--- src/rtl/dcim_pkg.sv ---
// Shared types and constants for the TinyDCIM sequencer.
// DCIM_SIGNED_ACT_EN selects two's-complement activations.
package dcim_pkg;

   typedef enum logic [2:0] {
      S_IDLE,
      S_LOAD_W,
      S_LOAD_A,
      S_COMPUTE,
      S_DRAIN
   } state_e;

   localparam logic [7:0] OP_LOAD_W = 8'h01;
   localparam logic [7:0] OP_RUN    = 8'h02;

   localparam int ACC_W     = 24;
   localparam int RES_BYTES = 3;
   localparam int ACT_BITS  = 8;

endpackage

--- src/rtl/dcim_if.sv ---
// Host byte bus of the sequencer: command in, result out.
interface dcim_if;

   logic       cmd_valid;
   logic       cmd_ready;
   logic [7:0] cmd_data;
   logic       res_valid;
   logic       res_ready;
   logic [7:0] res_data;

   modport master (
      output cmd_valid, cmd_data, res_ready,
      input  cmd_ready, res_valid, res_data
   );

   modport slave (
      input  cmd_valid, cmd_data, res_ready,
      output cmd_ready, res_valid, res_data
   );

endinterface

--- src/rtl/dcim_byte_ser.sv ---
// Loads a 24-bit word and streams it out LSB byte first
// over a valid/ready port; done_o marks the last handshake.
module dcim_byte_ser
   import dcim_pkg::*;
(
   input  logic             clk,
   input  logic             rst_n,
   input  logic             load_i,
   input  logic [ACC_W-1:0] data_i,
   input  logic             ready_i,
   output logic             valid_o,
   output logic [7:0]       data_o,
   output logic             done_o
);

   logic [ACC_W-1:0] sh_q, sh_d;
   logic             valid_q, valid_d;
   logic [1:0]       idx_q, idx_d;
   logic             hs;

   assign hs      = valid_q && ready_i;
   assign done_o  = hs && (idx_q == 2'(RES_BYTES - 1));
   assign valid_o = valid_q;
   assign data_o  = sh_q[7:0];

   always_comb begin
      sh_d    = sh_q;
      valid_d = valid_q;
      idx_d   = idx_q;
      if (load_i) begin
         sh_d    = data_i;
         valid_d = 1'b1;
         idx_d   = '0;
      end else if (hs) begin
         sh_d  = sh_q >> 8;
         idx_d = idx_q + 2'd1;
         if (done_o) valid_d = 1'b0;
      end
   end

   always_ff @(posedge clk) begin
      if (!rst_n) begin
         sh_q    <= '0;
         valid_q <= 1'b0;
         idx_q   <= '0;
      end else begin
         sh_q    <= sh_d;
         valid_q <= valid_d;
         idx_q   <= idx_d;
      end
   end

endmodule

--- src/rtl/dcim_seq_ctrl.sv ---
// TinyDCIM sequencer: byte-stream decode, bit-serial compute, result drain.
// Define DCIM_SIGNED_ACT_EN for two's-complement activations.
module dcim_seq_ctrl
   import dcim_pkg::*;
#(
   parameter int ROWS = 8
) (
   input  logic                      clk,
   input  logic                      rst_n,
   dcim_if.slave                     bus,
   output logic                      busy,
   output logic                      err,
   output logic                      arr_wr_en,
   output logic [$clog2(ROWS)-1:0]   arr_row,
   output logic [7:0]                arr_wdata,
   output logic [ROWS-1:0]           arr_act,
   input  logic [8+$clog2(ROWS)-1:0] arr_psum
);

   localparam int RW = $clog2(ROWS);

   state_e           state_q, state_d;
   logic [RW-1:0]    cnt_q, cnt_d;
   logic [2:0]       bit_q, bit_d;
   logic [ACC_W-1:0] acc_q, acc_d;
   logic             err_q, err_d;
   logic             wr_en_q, wr_en_d;
   logic [RW-1:0]    row_q, row_d;
   logic [7:0]       wdata_q, wdata_d;
   logic [7:0]       act_q [ROWS];
   logic             act_we;
   logic             xfer;
   logic             last;
   logic             ser_load;
   logic             ser_done;
   logic [ACC_W-1:0] psum_ext;

   assign bus.cmd_ready = (state_q == S_IDLE)
                       || (state_q == S_LOAD_W)
                       || (state_q == S_LOAD_A);
   assign xfer      = bus.cmd_valid && bus.cmd_ready;
   assign last      = (cnt_q == RW'(ROWS - 1));
   assign psum_ext  = ACC_W'(arr_psum);
   assign busy      = (state_q != S_IDLE);
   assign err       = err_q;
   assign arr_wr_en = wr_en_q;
   assign arr_row   = row_q;
   assign arr_wdata = wdata_q;

   always_comb begin
      state_d  = state_q;
      cnt_d    = cnt_q;
      bit_d    = bit_q;
      acc_d    = acc_q;
      err_d    = err_q;
      wr_en_d  = 1'b0;
      row_d    = row_q;
      wdata_d  = wdata_q;
      act_we   = 1'b0;
      ser_load = 1'b0;
      unique case (state_q)
         S_IDLE: begin
            if (xfer) begin
               cnt_d = '0;
               unique case (1'b1)
                  (bus.cmd_data == OP_LOAD_W): begin
                     state_d = S_LOAD_W;
                     err_d   = 1'b0;
                  end
                  (bus.cmd_data == OP_RUN): begin
                     state_d = S_LOAD_A;
                     err_d   = 1'b0;
                  end
                  default: err_d = 1'b1;
               endcase
            end
         end
         S_LOAD_W: begin
            if (xfer) begin
               wr_en_d = 1'b1;
               row_d   = cnt_q;
               wdata_d = bus.cmd_data;
               cnt_d   = cnt_q + 1'b1;
               if (last) state_d = S_IDLE;
            end
         end
         S_LOAD_A: begin
            if (xfer) begin
               act_we = 1'b1;
               cnt_d  = cnt_q + 1'b1;
               if (last) begin
                  state_d = S_COMPUTE;
                  acc_d   = '0;
                  bit_d   = 3'(ACT_BITS - 1);
               end
            end
         end
         S_COMPUTE: begin
`ifdef DCIM_SIGNED_ACT_EN
            // MSB plane carries negative weight
            if (bit_q == 3'(ACT_BITS - 1))
               acc_d = (acc_q << 1) - psum_ext;
            else
               acc_d = (acc_q << 1) + psum_ext;
`else
            acc_d = (acc_q << 1) + psum_ext;
`endif
            bit_d = bit_q - 3'd1;
            if (bit_q == 3'd0) begin
               state_d  = S_DRAIN;
               ser_load = 1'b1;
            end
         end
         S_DRAIN: begin
            if (ser_done) state_d = S_IDLE;
         end
         default: state_d = S_IDLE;
      endcase
   end

   always_comb begin
      arr_act = '0;
      if (state_q == S_COMPUTE)
         for (int r = 0; r < ROWS; r++)
            arr_act[r] = act_q[r][bit_q];
   end

   always_ff @(posedge clk) begin
      if (!rst_n) begin
         state_q <= S_IDLE;
         cnt_q   <= '0;
         bit_q   <= '0;
         acc_q   <= '0;
         err_q   <= 1'b0;
         wr_en_q <= 1'b0;
         row_q   <= '0;
         wdata_q <= '0;
         for (int r = 0; r < ROWS; r++)
            act_q[r] <= '0;
      end else begin
         state_q <= state_d;
         cnt_q   <= cnt_d;
         bit_q   <= bit_d;
         acc_q   <= acc_d;
         err_q   <= err_d;
         wr_en_q <= wr_en_d;
         row_q   <= row_d;
         wdata_q <= wdata_d;
         if (act_we) act_q[cnt_q] <= bus.cmd_data;
      end
   end

   dcim_byte_ser u_ser (
      .clk     (clk),
      .rst_n   (rst_n),
      .load_i  (ser_load),
      .data_i  (acc_d),
      .ready_i (bus.res_ready),
      .valid_o (bus.res_valid),
      .data_o  (bus.res_data),
      .done_o  (ser_done)
   );

endmodule

--- src/flat_wrapper.sv ---
// flat-port wrapper written by rule: the top's interface ports become plain ports
module dcim_seq_ctrl_flat import dcim_pkg::*;
#(
   parameter int ROWS = 8
)
  (clk, rst_n, busy, err, arr_wr_en, arr_row, arr_wdata, arr_act, arr_psum, bus_cmd_valid, bus_cmd_data, bus_res_ready, bus_cmd_ready, bus_res_valid, bus_res_data);
  dcim_if bus_i ();
  input  logic clk;
  input  logic rst_n;
  output logic busy;
  output logic err;
  output logic arr_wr_en;
  output logic [$clog2(ROWS)-1:0] arr_row;
  output logic [7:0] arr_wdata;
  output logic [ROWS-1:0] arr_act;
  input  logic [8+$clog2(ROWS)-1:0] arr_psum;
  input wire logic [$bits(bus_i.cmd_valid)-1:0] bus_cmd_valid;
  input wire logic [$bits(bus_i.cmd_data)-1:0] bus_cmd_data;
  input wire logic [$bits(bus_i.res_ready)-1:0] bus_res_ready;
  output wire logic [$bits(bus_i.cmd_ready)-1:0] bus_cmd_ready;
  output wire logic [$bits(bus_i.res_valid)-1:0] bus_res_valid;
  output wire logic [$bits(bus_i.res_data)-1:0] bus_res_data;
  assign bus_i.cmd_valid = bus_cmd_valid;
  assign bus_i.cmd_data = bus_cmd_data;
  assign bus_i.res_ready = bus_res_ready;
  assign bus_cmd_ready = bus_i.cmd_ready;
  assign bus_res_valid = bus_i.res_valid;
  assign bus_res_data = bus_i.res_data;
  dcim_seq_ctrl #(.ROWS(ROWS)) u_core (.clk(clk), .rst_n(rst_n), .bus(bus_i), .busy(busy), .err(err), .arr_wr_en(arr_wr_en), .arr_row(arr_row), .arr_wdata(arr_wdata), .arr_act(arr_act), .arr_psum(arr_psum));
endmodule
--- config.mk ---
export PLATFORM = ihp-sg13g2
export DESIGN_NAME = dcim_seq_ctrl_flat
export DESIGN_NICKNAME = d
export VERILOG_FILES = /design/src/rtl/dcim_pkg.sv /design/src/rtl/dcim_if.sv /design/src/rtl/dcim_byte_ser.sv /design/src/rtl/dcim_seq_ctrl.sv /design/src/flat_wrapper.sv
export SDC_FILE = /design/constraint.sdc
export NUM_CORES = 1
export LEC_CHECK = 0
export ABC_AREA = 1
export BUFFER_PORTS_ARGS = -buffer_cell sg13g2_buf_2
export CORE_ASPECT_RATIO = 0.75
export CORE_MARGIN = 20
export CORE_UTILIZATION = 64
export DETAILED_ROUTE_END_ITERATION = 16
export PLACE_DENSITY = 0.86
export SLEW_MARGIN = 20
export SYNTH_ARGS = -nofsm -noshare
export SYNTH_HDL_FRONTEND = slang
export SYNTH_SLANG_ARGS = --single-unit
--- constraint.sdc ---
create_clock -name clk -period 6.4 [get_ports clk]
set_input_delay 0.64 -clock clk [delete_from_list [all_inputs] [get_ports clk]]
set_output_delay 0.64 -clock clk [all_outputs]
set_load 0.03 [all_outputs]
[After elaboration in Yosys (flattened, before gate mapping)]
Memory sizes are Yosys's and may differ from the RTL's.
Cells that the tools add are included.
Operators by class
  $add $sub $neg: 4
  multiply operators: 0
  div/mod/pow operators: 0
  order comparisons: 1
  equality and inequality tests: 17
  shifts and indexed selects: 0
  mux-type cells: 52
  bitwise gates (word level): 1
  reductions and logical operators: 23
Operators with widths (count)
  24-bit 2-to-1 mux: 4
  24-bit one-hot mux with 2 select lines: 1
  3-bit 2-to-1 mux: 12
  24-bit by 11-bit adder with 24-bit output: 1
  1-bit binary-select mux with 3-bit select: 8
  1-bit 2-to-1 mux: 21
  3-bit one-hot mux with 2 select lines: 3
  8-bit 2-to-1 mux: 2
  2-bit by 1-bit inequality test with 1-bit output (second input constant): 8
  3-bit one-hot mux with 5 select lines: 1
  8-bit by 1-bit == test with 1-bit output (second input constant): 1
  8-bit by 2-bit == test with 1-bit output (second input constant): 1
  2-bit AND reduction: 4
  8-bit AND reduction: 1
  2-bit nonzero test: 4
  8-bit OR reduction: 1
  3-bit by 2-bit == test with 1-bit output (second input constant): 2
  3-bit == test (second input constant): 2
  3-bit zero test: 2
  3-bit AND reduction: 2
  2-bit OR reduction: 3
  3-bit by 4-bit < comparator with 1-bit output (second input constant): 1
  3-bit by 1-bit adder with 3-bit output (second input constant): 1
  3-bit by 1-bit == test with 1-bit output (second input constant): 1
  8 further kinds: 11
Storage, ports and cells
  bits in registers: 73
  latch bits: 0
  RAM bits: 64
  memory bits (read-only): 0
  input bits: 23
  output and inout bits: 32
  logic and storage cells: 110
  memories kept: 1
Memories
  u_core.act_q: depth 8, bits a word 8, read ports 8, clocked after Yosys merged registers in 0, write ports 8, RTL line dcim_seq_ctrl.sv:30  | logic [7:0] act_q [ROWS];

[Longest topological paths before layout]
Gate-level depths: netlist (run 1).
  depth after elaboration: 11
  depth in mapped cells: 22
  depth with buffers taken out: 22

[Cells and area by module]
From an unflattened synthesis (run 1), not the netlist that was laid out.
Second synthesis, totals
  cell total of the unflattened synthesis: 899
  area, all modules: 13123.4 um^2
Modules (own cells, without submodules)
  dcim_seq_ctrl: instances 1, cells each 715, area an instance 10347.4 um^2, seq. area each 5388.8 um^2
  dcim_byte_ser: instances 1, cells each 184, area an instance 2776.0 um^2, seq. area each 1322.7 um^2

[Worst setup path after synthesis (run 1)]
OpenSTA, ideal clock, no wires.
  kind: input-to-reg
  start: input arr_psum[1]
  end: register u_core.u_ser.sh_q[23]
  setup time: 0.119 ns
  arrival time: 2.388 ns
  data required time: 6.281 ns
  path slack: 3.893 ns
  cell stages on the path: 22
  buffers on the path: 0
  path through: nand2_2 o21ai_1 nand2_2 nand3_1 nand3_1 nand2_2 nand2_2 nand2_2 nand3_1 nand2_2 nand2_2 nand2_2 nand4_1 nor3_2 nand3_1 nor3_1 nand2_2 nand2_1 nand3_1 nand2_1 nand3_1 nand2_1
On the way
  longest elaborated chain between the ends: 3
Ends and longest elaborated chain
  start, declared: RTL line flat_wrapper.sv:16  | input logic [8+$clog2(ROWS)-1:0] arr_psum;
  24-bit by 11-bit adder with 24-bit output: RTL line dcim_seq_ctrl.sv:106  | acc_d = (acc_q << 1) + psum_ext;
  24-bit one-hot mux with 2 select lines: RTL line dcim_seq_ctrl.sv:61  | unique case (state_q)
  24-bit 2-to-1 mux: RTL line dcim_byte_ser.sv:30  | if (load_i) begin
  end signal, assigned: RTL line dcim_byte_ser.sv:43  | sh_q <= '0;
  end signal, assigned: RTL line dcim_byte_ser.sv:47  | sh_q <= sh_d;
  end, declared: RTL line dcim_byte_ser.sv:16  | logic [ACC_W-1:0] sh_q, sh_d;
Every way passes these cells.
A chain may end at the register's enable or synchronous reset.

[Worst setup path after layout (run 1)]
  start: input arr_psum[1]
  end: register u_core.u_ser.sh_q[22]
Same word-level chain as after synthesis.

==> summary.txt, run 1 <==
Clock tree
  • Root buffer cell: buf_8
  • Clock sinks: roughly 140
  • Maximum clock path buffer count: 3
  • Clk Latency, worst-skew pair: between 0.3 and 0.4 ns
  • Hold Buf Count CTS: 0
  • Total CTS buffers: between 40 and 50
  • Post-CTS Resized: 0
  • Post-CTS Setup Bufs: 0
  • Worst-path clk slew: ~0.030 ns
  • CTS H-Tree Depth: 5
  • CTS tree: built

Power
  • Power Density: 146 nW/µm²
  • Lkg Pwr: approximately 310 nW
  • Max VDD drop: roughly 3700 µV

Routing
  • Metal2 wire length: 12700 µm
  • Drt drc: 0
  • Drt first pass iters: 4
  • Vias: between 6000 and 7000
  • Total Wirelength: about 27000 µm
  • DR vias/cell: slightly below 6
  • Iteration-0 DRC count of the detailed router: approximately 360
  • DRT antenna net count: 0
  • Total length of routed Metal4 wires: 1040 µm
  • Wire length per cell: about 24 µm
  • Routed Metal3 length: 13000 µm

Yosys
  • Main combinational cell family by area after synthesis: simple AND/OR/NAND/NOR gates
  • Complex-gate fraction of the synthesized area: a little under a fifth
  • Avg Cell Area, Syn: 14.9 µm²
  • XOR/XNOR Fraction of Synth Area: 0.343%
  • Synth warn: 1
  • Synth Register Bits: around 140
  • Sequential fraction of the synthesis area: a little over half
  • Simple-Gate Fraction of Synth Area: about a fifth
  • Post-synthesis mux area share: less than 1%
  • Netlist cell types: 27
  • Post-synthesis instance area: approximately 13000 µm²
  • Synthesized instance count: about 850

Floorplan
  • Die footprint: ~33000 µm²
  • Die H: roughly 160 µm
  • Die W: 203 µm
  • Tap cells: 0
  • # rows: 31
  • Core area: between 15000 and 20000 µm²
  • Initial Util: 66.8%
  • I/O pin cnt: 55

Critical path
  • Worst endpoint required time: between 6 and 7 ns
  • Worst setup path class: in2reg
  • CP Capture Type: register
  • Critical Path Source Type: input pin
  • Critical path arrival: about 2.9 ns
  • CP Max Fanout: 4
  • Critical-path top delay cell: nand4_1
  • Most used cell, CP: nand2_2
  • CP peak stage delay: between 0.2 and 0.25 ns
  • Cell breakdown of the critical path: buf_2 -> nand2_2 -> o21ai_1 -> nand2_2 -> nand3_1 -> nand3_1 -> nand2_2 -> nand2_2 -> nand2_2 -> nand3_1 -> nand2_2 -> nand2_2 -> nand2_2 -> nand4_1 -> nor3_2 -> nand3_1 -> nor2_2 -> nand2b_1 -> nand2_1 -> nand3_1 -> o21ai_1 -> nand3_1 -> nand2_1

Layout
  • Final Non-Filler Cells: between 1000 and 1500
  • Register Area: 6710 µm²
  • Layout cell share with drive strength beyond 1: about a tenth
  • Synth-to-Final Area Change: 23.8%
  • Fillcell total: approximately 730
  • Antenna diodes: 0
  • Area of the multi-input gates: about 5100 µm²
  • Final nets: roughly 1100

GRT
  • First-pass GRT wire length: about 42000 µm
  • Total global routing overflow: 0
  • GR Util All Layers: between 10% and 20%
  • Initial antenna violation count: 0
  • Vias in the first global route: around 6600
  • Largest net degree at the start of global routing: 17

Timing
  • RSZ-0062 raised after global routing: no
  • Fmax: 376 MHz
  • Hold Vio Cnt, Final: 0
  • Slew HR: a little under 80%
  • Setup TNS: 0 ns
  • Tcrit/Tclk final: between 40 and 50%
  • Max-fanout violation count: 1
  • Final period demand of the worst path: ~2.7 ns
  • Max-slew violation count: 0
  • Final clock skew: 0.00541 ns
  • Final setup fails: 0
  • Slew at the pin closest to its max-slew limit: approximately 0.56 ns

Placed design
  • Port-buffer cells: 54
  • Post-DP HPWL: ~19000 µm
  • Gp weighted congestion: 0.533
  • # placed instances: between 1000 and 1500

Job
  • Max cap viols: 0

Run status
  • Failing checks: max-fanout violations
  • Status: complete, but fails checks

Min path
  • Hold Crit Class: reg2reg
==> final cells by class <==
type	instances	share of cell area (%)
multi-input cells	573	32.3
tie cells	137	6.32
clock inverters	9	0.312
repair buffers	103	5.38
flip-flops and latches	137	42.7
clock buffers	49	9.57
inverters	100	3.46
==> stage by stage <==
stage	hold slack [ns]	util, %	setup WS [ns]	instance area, µm²	power [W]
6_report	0.286	82.7	3.74	15700	0.00230
2_1_floorplan	0.266	-	3.89	13700	0.00122
3_5_place_dp	0.281	74.5	3.45	14200	0.00124
4_1_cts	0.288	82.7	3.79	15700	0.00229
3_3_place_gp	0.277	74.5	3.61	14200	0.00124
5_1_grt	0.294	82.7	3.49	15700	0.00235
==> flip-flops by register name, summed over array words and instances, names as in the netlist <==
signal                flops
u_core.u_ser.sh_q        24
u_core.cnt_q              3
u_core.err                1
u_core.arr_row            3
u_core.u_ser.valid_o      1
u_core.bit_q              3
u_core.act_q             64
u_core.arr_wdata          8
u_core.state_q            3
u_core.u_ser.idx_q        2
u_core.acc_q             24
u_core.arr_wr_en          1
==> cell families (layout without fill, tap and decap cells) <==
kind of cell	Yosys count	count (layout)
AOI/OAI and AO/OA	244	244
xor gates and xnor gates	3	3
buffers and inverters	143	261
DFF	137	137
muxes	4	4
other	1	137
and+or+nand+nor	322	322
==> power breakdown <==
| part | total [W] | internal, W | switching (W) |
|---|---|---|---|
| sequential | 0.00117 | 0.00117 | 0.00000275 |
| combinational | 0.0000637 | 0.0000149 | 0.0000486 |
| clock | 0.00106 | 0.000744 | 0.000317 |
| total | 0.00230 | 0.00193 | 0.000369 |
==> cell usage in the layout, fill, tap and decap left out, drive strengths merged, types with 2 or more instances in the layout <==
| cell | synthesis | layout |
|---|---|---|
| a21o | 20 | 20 |
| nand3b | 4 | 4 |
| inv | 100 | 109 |
| a221oi | 6 | 6 |
| o21ai | 131 | 131 |
| nand3 | 44 | 44 |
| nand4 | 3 | 3 |
| a22oi | 10 | 10 |
| dfrbpq | 137 | 137 |
| xor2 | 2 | 2 |
| a21oi | 77 | 77 |
| mux2 | 4 | 4 |
| nor4 | 2 | 2 |
| buf | 43 | 152 |
| tiehi | 1 | 137 |
| nor2b | 10 | 10 |
| nand2 | 159 | 159 |
| nor2 | 47 | 47 |
| and2 | 19 | 19 |
| nor3 | 8 | 8 |
| nand2b | 26 | 26 |
==> layer usage <==
metal   global-route usage [%]  share of wire, %
Metal4                   0.191               3.9
Metal3                    19.0                49
Metal2                    25.6                47
Metal5                       0              0.10
==> worst max-delay path: cells and delay by family <==
kind	cells	cell delay, ns
buf+inv	1	0.06
compound gates	2	0.23
simple gates	20	1.96
==> path summary, 6_finish.rpt <==
path / start / endpoint / slack [ns] / depth (start not counted)
worst max-delay path: arr_psum[1] / u_core.u_ser.sh_q[22] / 3.74 / 23
worst min-delay path: u_core.act_q[4][2] / u_core.act_q[4][2] / 0.29 / 2
worst max register to register: u_core.acc_q[0] / u_core.u_ser.sh_q[22] / 3.86 / 22
worst min register to register: u_core.act_q[4][2] / u_core.act_q[4][2] / 0.29 / 2
==> Yosys cell counts <==
library cell	n	share of area [%]
a21o_1	20	2.0
a21oi_1	77	5.5
a221oi_1	6	0.69
a22oi_1	10	0.85
and2_1	19	1.4
buf_1	38	2.2
buf_2	2	0.14
buf_8	3	0.56
dfrbpq_1	137	53
inv_1	100	4.3
mux2_1	4	0.57
nand2_1	149	8.5
nand2_2	10	0.86
nand2b_1	26	1.9
nand3_1	44	3.1
nand3b_1	4	0.40
nand4_1	3	0.26
nor2_1	45	2.6
nor2_2	2	0.17
nor2b_1	10	0.71
nor3_1	7	0.50
nor3_2	1	0.13
nor4_1	2	0.17
o21ai_1	131	9.4
tiehi	1	0.057
xnor2_1	1	0.11
xor2_1	2	0.23
(Power assumes the default switching activity.)
==> run 2: changes to the inputs <==
ABC_AREA = 0   (was 1)
CORE_UTILIZATION = 60   (was 64)
PLACE_DENSITY = 0.81   (was 0.86)
clock period = 2.8 ns   (was 6.4 ns; I/O delays follow)
==> summary.txt, run 2 <==
Clock tree
  • Total CTS buffers: 49 (unchanged)
  • Post-CTS Setup Bufs: 0 (unchanged)
  • Maximum clock path buffer count: 3 (unchanged)
  • Clk Latency, worst-skew pair: 0.37 ns (about the same)
  • Hold Buf Count CTS: 0 (unchanged)
  • Worst-path clk slew: 0.02 ns (about the same)
  • Root buffer cell: buf_8
  • Clock sinks: 136 (-0.73%)
  • CTS tree: built
  • CTS H-Tree Depth: 5 (unchanged)
  • Post-CTS Resized: 0 (unchanged)

Floorplan
  • Core area: 21700 µm² (+14%)
  • # rows: 33 (+6.5%)
  • Tap cells: 0 (unchanged)
  • Initial Util: 62.9% (-3.9 points)
  • Die footprint: 36500 µm² (+11%)
  • I/O pin cnt: 55 (unchanged)
  • Die W: 214 µm (+5.6%)
  • Die H: 171 µm (+5.3%)

Timing
  • Max-slew violation count: 0 (unchanged)
  • Max-fanout violation count: 1 (unchanged)
  • Slew HR: 78.0% (+0.30 points)
  • Final period demand of the worst path: between 1.5 and 2 ns
  • Setup TNS: 0 ns (unchanged)
  • Hold Vio Cnt, Final: 0 (unchanged)
  • RSZ-0062 raised after global routing: no
  • Final setup fails: 0 (unchanged)
  • Fmax: 501 MHz
  • Slew at the pin closest to its max-slew limit: 0.552 ns (-0.00754 ns)
  • Tcrit/Tclk final: between 70% and 80%
  • Final clock skew: 0.00648 ns (+0.00107 ns)

GRT
  • Total global routing overflow: 0 (unchanged)
  • Largest net degree at the start of global routing: 17 (unchanged)
  • GR Util All Layers: 9.71% (-1.3 points)
  • Vias in the first global route: 6350 (-3.6%)
  • Initial antenna violation count: 0 (unchanged)
  • First-pass GRT wire length: 41200 µm (-3.0%)

Yosys
  • Netlist cell types: 38 (+41%)
  • Sequential fraction of the synthesis area: 48.8% (-4.0 points)
  • Biggest area consumer among synthesized cells: dfrbpq_1
  • Synth warn: 1 (unchanged)
  • Synthesized instance count: 827 (-3.2%)
  • Post-synthesis instance area: 13600 µm² (+7.4%)
  • Commonest cells post-synth: dfrbpq_1 (136), nand2_1 (132), o21ai_1 (119), nor2_1 (63), buf_1 (46)
  • Top-count cell post-synth: dfrbpq_1
  • Main synth FF type: dfrbpq_1
  • Top post-synthesis cells by area: dfrbpq_1 (49%), o21ai_1 (7.9%), nand2_1 (7.0%)
  • Synth Register Bits: 136 (-0.73%)
  • Share of the synthesized area in the top cell type: 48.8% (-4.0 points)
  • Avg Cell Area, Syn: 16.5 µm² (+11%)

Critical path
  • CP Max Fanout: 8 (+4)
  • CP startpoint: u_core.bit_q[2]
  • Worst setup path class: reg2out
  • Critical path arrival: 1.72 ns (-1.18 ns)
  • Worst Reg-to-Reg Cells: 8 (-64%)
  • CP Capture Type: output pin
  • Setup crit end: arr_act[1]
  • Reg2reg setup slack: 0.92 ns (-2.94 ns)
  • Reg2reg start: u_core.acc_q[4]
  • Critical Path Source Type: register
  • End of the worst register-to-register path: u_core.u_ser.sh_q[23]
  • Worst endpoint required time: 2.52 ns (-4.12 ns)

Routing
  • Metal2 wire length: 13100 µm (+2.5%)
  • Total Wirelength: 25700 µm (-4.1%)
  • Drt drc: 0 (unchanged)
  • Drt first pass iters: 4 (unchanged)
  • Total length of routed Metal4 wires: 725 µm (-30%)
  • Wire length per cell: 24.5 µm (+1.3%)
  • DRT antenna net count: 0 (unchanged)
  • Iteration-0 DRC count of the detailed router: 298 (-17%)
  • Routed Metal3 length: 11900 µm (-8.3%)
  • DR vias/cell: 5.83 (+0.17%)
  • Vias: 6119 (-5.2%)

Layout
  • Antenna diodes: 0 (unchanged)
  • Register Area: 6660 µm² (-0.73%)
  • Area of the multi-input gates: 5960 µm² (+17%)
  • Synth-to-Final Area Change: 18.8%
  • Final Non-Filler Cells: 1049 (-5.3%)
  • Fillcell total: 946 (+29%)
  • Max reg flops: 64 (unchanged)
  • Layout cell share with drive strength beyond 1: 10.8% (+0.30 points)
  • Largest Register: u_core.act_q
  • Biggest regs: u_core.act_q x64, u_core.u_ser.sh_q x24, u_core.acc_q x23
  • Final nets: 1066 (-5.2%)
  • Commonest cells after routing, fill and taps aside: dfrbpq_1 (136), tiehi (136), nand2_1 (132)

Run status
  • Failing checks: max-fanout violations
  • Status: complete, but fails checks

Placed design
  • Gp weighted congestion: 0.501 (-5.9%)
  • # placed instances: 992 (-5.5%)
  • Post-DP HPWL: 18400 µm (-1.4%)
  • Port-buffer cells: 54 (unchanged)

Power
  • Max VDD drop: 13100 µV (+260%)
  • Lkg Pwr: 440 nW (+40%)
  • Power Density: 318 nW/µm² (+120%)

Job
  • Max cap viols: 0 (unchanged)

Min path
  • Hold Crit Class: in2reg
  • Hold Path Stages: 3 (+1)
==> run 2: cell types whose count changed in the layout (fill, tap and decap cells not counted), moves of 13 or more <==
cell / before / now
xor2_1: 2 / 19
buf_1: 49 / 64
mux4_1: 0 / 16
nor2_1: 45 / 63
mux2_1: 4 / 17
nand2_1: 149 / 132
nand2b_1: 26 / 12
a21oi_1: 77 / 45
a21o_1: 20 / 7
xnor2_1: 1 / 15
inv_1: 109 / 25
==> run 2: how the worst min path moves through the flow <==
| stage | start | endpoint | slack, ns |
|---|---|---|---|
| after global placement | u_core.u_ser.sh_q[17] | u_core.u_ser.sh_q[17] | 0.27 |
| after detailed placement | u_core.u_ser.sh_q[18] | u_core.u_ser.sh_q[18] | 0.28 |
| after floorplan | u_core.u_ser.sh_q[23] | u_core.u_ser.sh_q[23] | 0.26 |
| after CTS | bus_cmd_data[2] | u_core.act_q[0][2] | 0.09 |
| final | bus_cmd_data[2] | u_core.act_q[0][2] | 0.12 |
| after global routing | bus_cmd_data[2] | u_core.act_q[0][2] | 0.1 |
==> run 2: logic make-up after synthesis <==
kind of cell	Yosys count	synth area share, %
AOI/OAI and AO/OA	185	12.8
xor gates and xnor gates	34	3.62
buffers and inverters	105	7.41
DFF	136	48.8
muxes	33	6.73
other	1	0.0532
and+or+nand+nor	333	20.5
==> run 2: area by class of cell <==
type                       count  area share, %
clock buffer                  49           9.28
clock inverter                 8          0.269
inverter                      17          0.571
timing repair buffer         118           5.89
tie                          136           6.09
multi-input combinational    585           36.8
sequential                   136           41.1
==> run 2: per-layer routing <==
| metal | GRT usage [%] | share of wire, % |
|---|---|---|
| Metal2 | 23.1 | 51 |
| Metal3 | 16.3 | 46 |
| Metal4 | 0.135 | 2.8 |
| Metal5 | 0 | 0.031 |
==> run 2: where the power goes <==
| part | internal (W) | switching, W |
|---|---|---|
| Sequential | 0.00263 | 0.000000752 |
| Clock | 0.00170 | 0.000711 |
| Combinational | 0.0000252 | 0.0000825 |
==> run 2: critical path: stages, from the launching register on <==
cell and delay (ns):
dfrbpq_1 0.33, buf_1 0.42, mux4_1 0.33, nand2_1 0.06, a21oi_1 0.08, buf_2 0.13
==> run 2: metrics by stage <==
| stage | power (W) | hold WS (ns) | setup slack (ns) | area [µm²] | util, % |
|---|---|---|---|---|---|
| floorplan | 0.00273 | 0.262 | 1.46 | 14600 | - |
| global placement | 0.00276 | 0.274 | 0.880 | 14700 | 67.6 |
| detailed placement | 0.00276 | 0.276 | 0.856 | 14700 | 67.6 |
| CTS | 0.00516 | 0.0917 | 0.774 | 16200 | 74.8 |
| global route | 0.00526 | 0.0971 | 0.678 | 16200 | 74.8 |
| finish | 0.00515 | 0.120 | 0.803 | 16200 | 74.8 |
==> run 3: changes to the inputs <==
ABC_AREA = 1   (was 0)
CORE_UTILIZATION = 54   (was 60)
PLACE_DENSITY = 0.77   (was 0.81)
clock period = 1.75 ns   (was 2.8 ns; I/O delays follow)
==> summary.txt, run 3 (synthesis results as in run 1) <==
Run status
  • Status: complete, but fails checks
  • Failing checks: max-fanout violations, negative setup slack

Power
  • Max VDD drop: 8940 µV (-32%)
  • Lkg Pwr: 493 nW (+12%)
  • Power Density: 509 nW/µm² (+60%)

Min path
  • Hold path startpoint: bus_cmd_data[6]
  • Hold Path Stages: 3 (unchanged)
  • Hold Crit Class: in2reg
  • Hold Crit Endpoint: u_core.arr_wdata[6]

Routing
  • Drt drc: 0 (unchanged)
  • Metal2 wire length: 13200 µm (+1.1%)
  • Total length of routed Metal4 wires: 691 µm (-4.7%)
  • Wire length per cell: 22.4 µm (-8.7%)
  • Total Wirelength: 26800 µm (+4.0%)
  • Iteration-0 DRC count of the detailed router: 290 (-2.7%)
  • Drt first pass iters: 4 (unchanged)
  • Vias: 6505 (+6.3%)
  • DRT antenna net count: 0 (unchanged)
  • Routed Metal3 length: 12900 µm (+7.8%)
  • DR vias/cell: 5.44 (-6.8%)

Layout
  • Post-Layout Inst Area: 16500 µm² (+2.1%)
  • Fillcell total: 1031 (+9.0%)
  • Max reg flops: 64 (unchanged)
  • Layout cell share with drive strength beyond 1: 13.4% (+2.6 points)
  • Largest Register: u_core.act_q
  • Commonest cells after routing, fill and taps aside: nand2_1 (138), tiehi (137), dfrbpq_1 (135)
  • Synth-to-Final Area Change: 30.2%
  • Commonest non-fill, non-tap cell in the layout: nand2_1
  • Biggest regs: u_core.act_q x64, u_core.acc_q x24, u_core.u_ser.sh_q x24
  • Final nets: 1211 (+14%)
  • Area of the multi-input gates: 5160 µm² (-13%)
  • Antenna diodes: 0 (unchanged)
  • Register Area: 6720 µm² (+0.79%)

Floorplan
  • Core area: 22700 µm² (+4.7%)
  • # rows: 34 (+3.0%)
  • Tap cells: 0 (unchanged)
  • Initial Util: 56.0% (-7.0 points)
  • Die W: 217 µm (+1.4%)
  • I/O pin cnt: 55 (unchanged)
  • Die footprint: 37500 µm² (+2.7%)
  • Die H: 173 µm (+1.3%)

Critical path
  • Critical Path Source Type: register
  • Cell breakdown of the critical path: nand2_2 -> o21ai_1 -> nand2_2 -> nand3_1 -> nand3_1 -> nand2_2 -> nand2_2 -> nand2_2 -> nand3_1 -> nand2_2 -> nand2_2 -> nand2_2 -> nand4_1 -> nor3_2 -> nand3_1 -> nor2_2 -> nand2b_1 -> nand2_1 -> nand3_1 -> o21ai_1 -> nand3_1 -> nand2_1
  • CP Max Fanout: 4 (-4)
  • Reg2reg setup slack: -0.40 ns (-1.32 ns)
  • End of the worst register-to-register path: u_core.u_ser.sh_q[22]
  • Critical path arrival: 2.39 ns (+0.67 ns)
  • Worst Reg-to-Reg Cells: 22 (+14)
  • Critical-path top delay cell: dfrbpq_2
  • CP startpoint: u_core.acc_q[0]
  • CP peak stage delay: 0.18 ns (-0.24 ns)
  • CP Capture Type: register
  • Reg2reg start: u_core.acc_q[0]
  • Worst setup path class: reg2reg
  • WP buf/inv: 0 (-2)
  • Top Family by Delay on Critical Path: simple AND/OR/NAND/NOR gates
  • Worst endpoint required time: 1.99 ns (-0.53 ns)
  • Most used cell, CP: nand2_2

Clock tree
  • Hold Buf Count CTS: 0 (unchanged)
  • Root buffer cell: buf_8
  • CTS tree: built
  • Clk Latency, worst-skew pair: 0.37 ns (about the same)
  • Maximum clock path buffer count: 3 (unchanged)
  • CTS H-Tree Depth: 5 (unchanged)
  • Clock sinks: 137 (+0.74%)
  • Total CTS buffers: 49 (unchanged)
  • Worst-path clk slew: 0.02 ns (about the same)

Timing
  • WHS: 0.0358 ns (-0.0838 ns)
  • Max-slew violation count: 0 (unchanged)
  • Hold Vio Cnt, Final: 0 (unchanged)
  • Max-fanout violation count: 1 (unchanged)
  • RSZ-0062 raised after global routing: yes
  • Final clock skew: 0.00736 ns (+0.000880 ns)
  • Slew HR: 86.9% (+8.9 points)
  • Tcrit/Tclk final: 123%
  • Slew at the pin closest to its max-slew limit: 0.329 ns (-0.223 ns)
  • Final period demand of the worst path: between 2 and 2.5 ns
  • Final worst setup slack: -0.397 ns (-1.20 ns)
  • Final setup fails: 25 (+25)
  • Fmax: 466 MHz

GRT
  • Largest net degree at the start of global routing: 17 (unchanged)
  • Total global routing overflow: 0 (unchanged)
  • Initial antenna violation count: 0 (unchanged)
  • Vias in the first global route: 6757 (+6.4%)
  • First-pass GRT wire length: 42700 µm (+3.5%)
  • GR Util All Layers: 9.61% (-0.096 points)

Placed design
  • Port-buffer cells: 54 (unchanged)
  • Gp weighted congestion: 0.531 (+5.9%)
  • Post-DP HPWL: 19000 µm (+3.5%)
  • Placed Area: 14600 µm² (-0.26%)

Job
  • Max cap viols: 0 (unchanged)
run 3: tightest hold or removal path: cells and delay by family:
family	cells	cell delay, ns
compound gates	2	0.12
buf+inv	1	0.06
run 3: layer usage:
metal	global-route usage [%]	share of wire, %
Metal5	0	0.026
Metal3	16.7	48
Metal2	22.2	49
Metal4	0.0932	2.6
run 3: how the worst max path moves through the flow:
stage	to	slack, ns	cells after the start
floorplan	u_core.u_ser.sh_q[23]	-0.31	22
global placement	u_core.u_ser.sh_q[23]	-0.39	23
detailed placement	u_core.u_ser.sh_q[23]	-0.49	23
CTS	u_core.u_ser.sh_q[23]	-0.39	23
global route	u_core.u_ser.sh_q[22]	-0.58	22
finish	u_core.u_ser.sh_q[22]	-0.40	22
run 3: repair_timing:
item                                    in CTS  in global routing
pin swaps                                   16                 17
setup buffers                               45                 15
gates resized for setup                     12                 25
endpoints found under the setup margin      35                 74
run 3: layout make-up:
cell class / instances / area share [%]
clock buffers: 50 / 9.14
clock inverters: 9 / 0.296
inverters: 100 / 3.36
multi-input cells: 573 / 31.2
flip-flops and latches: 137 / 40.6
tie cells: 137 / 6.01
repair buffers: 190 / 9.41
run 3: stage by stage:
stage	power, W	instances	utilization (%)	TNS [ns]	setup slack [ns]
floorplan	0.00446	990	-	-3.25	-0.311
global placement	0.00455	1108	64.4	-5.35	-0.390
detailed placement	0.00455	1108	64.4	-7.60	-0.488
CTS	0.00841	1206	72.7	-6.73	-0.385
global route	0.00861	1196	72.9	-11.45	-0.582
finish	0.00842	1196	72.9	-6.51	-0.397
run 3: where the power goes:
part	total, W	internal [W]	switching [W]
Clock	0.00389	0.00273	0.00117
Combinational	0.000243	0.0000630	0.000180
Sequential	0.00428	0.00428	0.00000792
